==> src/rtl/des_block_loader.sv <==
// Byte-serial loader that assembles eight bytes into a 64-bit block for the DES initial permutation.
// Optional short-block padding (in_last/out_pad) is enabled by defining DES_LOADER_PAD_EN.
module des_block_loader #(
   parameter int DES_BIT_ORDER = 1
) (
   input  logic        clk,
   input  logic        reset_n,
   input  logic [7:0]  in_byte,
   input  logic        in_valid,
   output logic        in_ready,
   input  logic        abort,
   output logic [63:0] out_block,
   output logic        out_valid,
   input  logic        out_ready,
`ifdef DES_LOADER_PAD_EN
   input  logic        in_last,
   output logic [2:0]  out_pad,
`endif
   output logic [3:0]  fill_count
);

   logic [2:0]  cnt;
   logic [63:0] asm_reg;
   logic [63:0] merged;
   logic        is_last;
   logic        accept;
   logic        complete;
   logic        xfer;

`ifdef DES_LOADER_PAD_EN
   assign is_last = in_last;
`else
   assign is_last = 1'b0;
`endif

   // DES numbering puts byte bit 7 at the lowest index of its slot, so the byte is bit-reversed.
   function automatic logic [63:0] place(input logic [7:0] b, input logic [2:0] slot);
      logic [7:0] rev;
      for (int i = 0; i < 8; i++) rev[i] = b[7-i];
      if (DES_BIT_ORDER != 0)
         return {56'd0, rev} << {slot, 3'b000};
      else
         return {56'd0, b} << {~slot, 3'b000};
   endfunction

   assign in_ready   = reset_n && !abort &&
                       (((cnt != 3'd7) && !is_last) || !out_valid || out_ready);
   assign accept     = in_valid && in_ready;
   assign complete   = accept && ((cnt == 3'd7) || is_last);
   assign xfer       = out_valid && out_ready;
   assign merged     = asm_reg | place(in_byte, cnt);
   assign fill_count = {1'b0, cnt};

   // Completing block goes straight to the output register so the slot counter never reaches 8.
   always_ff @(posedge clk) begin
      if (!reset_n) begin
         cnt       <= '0;
         asm_reg   <= '0;
         out_block <= '0;
         out_valid <= 1'b0;
`ifdef DES_LOADER_PAD_EN
         out_pad   <= '0;
`endif
      end else begin
         if (abort || complete) begin
            cnt     <= '0;
            asm_reg <= '0;
         end else if (accept) begin
            cnt     <= cnt + 3'd1;
            asm_reg <= merged;
         end

         if (complete) begin
            out_block <= merged;
            out_valid <= 1'b1;
`ifdef DES_LOADER_PAD_EN
            out_pad   <= ~cnt;
`endif
         end else if (xfer) begin
            out_valid <= 1'b0;
         end
      end
   end

endmodule

==> config.mk <==
export PLATFORM = ihp-sg13g2
export DESIGN_NAME = des_block_loader
export DESIGN_NICKNAME = d
export VERILOG_FILES = /design/src/rtl/des_block_loader.sv
export SDC_FILE = /design/constraint.sdc
export NUM_CORES = 1
export LEC_CHECK = 0
export BUFFER_PORTS_ARGS = -buffer_cell sg13g2_buf_4
export CAP_MARGIN = 20
export CORE_MARGIN = 20
export CORE_UTILIZATION = 30
export DETAILED_ROUTE_END_ITERATION = 10
export GPL_ROUTABILITY_DRIVEN = 0
export PLACE_DENSITY = 0.49
export SLEW_MARGIN = 20
export SYNTH_ARGS = -nofsm -noshare
export SYNTH_HDL_FRONTEND = slang
export SYNTH_SLANG_ARGS = --single-unit
==> constraint.sdc <==
create_clock -name clk -period 1 [get_ports clk]
set_input_delay 0.2 -clock clk [delete_from_list [all_inputs] [get_ports clk]]
set_output_delay 0.2 -clock clk [all_outputs]
set_load 0.02 [all_outputs]
==> flow_metrics.env <==
export IMPL_grt_max_degree=17
export IMPL_wl_per_cell_um=26.2
export IMPL_holdPathStages=3
export IMPL_cts_path_max_buffers=3
export IMPL_route_metal3_wl_um=11700
export IMPL_area_growth_pct=52.1
export IMPL_place_area_mm2=0.0137
export IMPL_cap_violations=0
export IMPL_clock_skew_ns=0.00782
export IMPL_critical_path_class="flip-flop to primary output"
export IMPL_whs_endpoint="asm_reg[54]$_SDFFE_PP0P_"
export IMPL_clockRootBuffer="buf_8"
export IMPL_violations="max-fanout violations, negative setup slack"
export IMPL_status="finished with violations"
export IMPL_track_usage_pct=6.49
export IMPL_pwr_density_cell_mw_per_mm2=890
export IMPL_hp_class="input pin to flip-flop"
export IMPL_fin_util_pct=47.2
export IMPL_die_h_um=227
export IMPL_ys_ff_latch=132
export IMPL_wl_metal4_um=274
export IMPL_dpl_hpwl_um=19000
export IMPL_timing_fmax_mhz=782
export IMPL_via_per_inst=5.21
export IMPL_drtIter0Drc=122
export IMPL_worstSetupEndpointType="primary output"
export IMPL_maxSlewHeadroom_pct=90.4
export IMPL_finalSetupViolCount=132
export IMPL_drc=0
export IMPL_core_area_mm2=0.0340
export IMPL_placed_cells=879
export IMPL_syn_inst=598
export IMPL_use_metal4_pct=0.0682
export IMPL_cellLeakagePower_nw=1250
export IMPL_gr_usage_metal2_pct=15.1
export IMPL_io_pins=83
export IMPL_hold_viol=0
export IMPL_cts_max_level=5
export IMPL_ys_seq_area_share_pct=61.3
export IMPL_rsz0062_at_grt="yes"
export IMPL_rows=48
export IMPL_final_cell_area_mm2=0.0160
export IMPL_first_pass_iters=4
export IMPL_wirelength_um=24700
export IMPL_worstPathArrival_ns=1.08
export IMPL_nFillCells=1999
export IMPL_r2r_start="out_valid$_SDFFE_PN0P_"
export IMPL_initial_core_util_pct=31.0
export IMPL_drive_gt1_share_pct=26.9
export IMPL_hp_start="in_byte[1]"
export IMPL_dieArea_mm2=0.0517
export IMPL_fin_crit_ns=1.28
export IMPL_synth_cell_types=24
export IMPL_synth_avg_cell_area_um2=17.6
export IMPL_antennaDiodeCount=0
export IMPL_cts_sinks=132
export IMPL_grt_pass1_vias=5445
export IMPL_die_w_um=227
export IMPL_clk_pin_slew_ns=0.02
export IMPL_fin_ws_ns=-0.279
export IMPL_grt_busiest_layer="Metal2"
export IMPL_grt_pass1_wl_um=37600
export IMPL_syn_area_mm2=0.0105
export IMPL_nets=955
export IMPL_worst_slew_pin_slew_ns=0.242
export IMPL_cp_start_kind="flip-flop"
export IMPL_cp_max_fo=2
export IMPL_tap_cells=0
export IMPL_power_w=0.0143
export IMPL_wl_metal2_um=12700
export IMPL_vias=4917
export IMPL_reg2reg_slack_ns=-0.20
export IMPL_final_max_slew_viol_count=0
export IMPL_cts_hold_buf=0
export IMPL_stdcell_count=944
export IMPL_io_buffers=81
export IMPL_yosys_warnings=1
export IMPL_clock_latency_ns=0.37
export IMPL_r2r_end="asm_reg[4]$_SDFFE_PP0P_"
export IMPL_grtUsagemetal3_pct=11.2
export IMPL_drv_fanout=1
export IMPL_cts_tree="built"
export IMPL_antenna_found_initial=0
export IMPL_cts_buffers=49
export IMPL_ant_nets=0
export IMPL_ir_drop_v=0.00943
export IMPL_r2r_worst_path_cells=9
export IMPL_holdWs_ns=0.0503
export IMPL_required_ns=0.80
export IMPL_overflow=0
export IMPL_fin_crit_sh_pct=128
## power by group
group,internal [W],switching (W)
Clock,0.00475,0.00197
Combinational,0.000146,0.000251
Sequential,0.00717,0.00000320
## metrics by stage
stage	TNS, ns	setup slack [ns]
2_1_floorplan	-3.76	-0.0620
3_3_place_gp	-25.71	-0.251
3_5_place_dp	-28.06	-0.299
4_1_cts	-21.11	-0.273
5_1_grt	-29.39	-0.348
6_report	-21.07	-0.279
## worst max-delay path, stage by stage (launching register included)
cell and delay (ns):
dfrbpq_1 0.19, nor2b_2 0.14, buf_8 0.09, nand4_1 0.09
and2_1 0.12, buf_4 0.09
## cells by family after synthesis
kind of cell,Yosys count,share of synthesized area [%]
other cells,2,0.138
simple gates,279,22.8
flops,132,61.3
buf+inv,52,4.34
compound gates,133,11.4
## cells in the final DEF (no fill, tap or decap), types with 3 or more instances in the layout
| cell | count |
|---|---|
| nor3_2 | 22 |
| a21oi_1 | 121 |
| buf_2 | 22 |
| nand2_1 | 6 |
| o21ai_1 | 10 |
| dfrbpq_2 | 3 |
| buf_4 | 82 |
| tiehi | 132 |
| dfrbpq_1 | 129 |
| nor3_1 | 32 |
| buf_16 | 27 |
| buf_8 | 74 |
| nand2_2 | 3 |
| nor4_2 | 3 |
| nor2_1 | 96 |
| buf_1 | 54 |
| and2_1 | 68 |
| nand2b_1 | 17 |
| nor2_2 | 12 |
| nor2b_1 | 11 |
| inv_1 | 7 |
## cell usage after synthesis, drive strengths merged
library cell / count / area share [%]
dfrbpq: 132 / 61
a21oi: 123 / 11
nor2: 108 / 7.4
and2: 69 / 5.9
nor3: 54 / 4.9
buf: 48 / 4.1
nand2b: 17 / 1.5
nor2b: 13 / 1.2
o21ai: 10 / 0.86
nand2: 9 / 0.62
inv: 4 / 0.21
nor4: 4 / 0.72
nand3: 2 / 0.17
nand3b: 1 / 0.12
nand4: 1 / 0.10
or3: 1 / 0.12
tiehi: 1 / 0.069
tielo: 1 / 0.069
## layer usage
metal,vias up,share of wire [%]
Metal1,2672,-
Metal2,2194,51
Metal3,49,47
Metal4,2,1.1
Metal5,-,0.028
## worst max path at each step
stage / startpoint / to / slack, ns / cells past startpoint
5_1_grt: out_valid$_SDFFE_PN0P_ / in_ready / -0.35 / 5
2_1_floorplan: abort / out_block[24]$_SDFFE_PN0P_ / -0.06 / 7
6_report: out_valid$_SDFFE_PN0P_ / in_ready / -0.28 / 5
3_3_place_gp: abort / out_block[8]$_SDFFE_PN0P_ / -0.25 / 8
4_1_cts: out_valid$_SDFFE_PN0P_ / in_ready / -0.27 / 5
3_5_place_dp: abort / out_block[22]$_SDFFE_PN0P_ / -0.30 / 8
## final cells by class
| class | count | area [um^2] | area share, % |
|---|---|---|---|
| Clock inverter | 4 | 21.8 | 0.136 |
| Inverter | 4 | 23.6 | 0.147 |
| Tie cell | 133 | 965 | 6.02 |
| Multi-Input combinational cell | 412 | 3810 | 23.7 |
| Sequential cell | 132 | 6470 | 40.3 |
| Clock buffer | 49 | 1500 | 9.38 |
| Timing Repair Buffer | 210 | 3250 | 20.2 |
## timing repair
| item | CTS | global route |
|---|---|---|
| gates resized for setup | 74 | 21 |
| setup buffers | 8 | 6 |
| gates cloned | 0 | 0 |
| pin swaps | 35 | 4 |
| endpoints found under the setup margin | 132 | 134 |
Note: power is estimated with default switching activity, not from simulation.
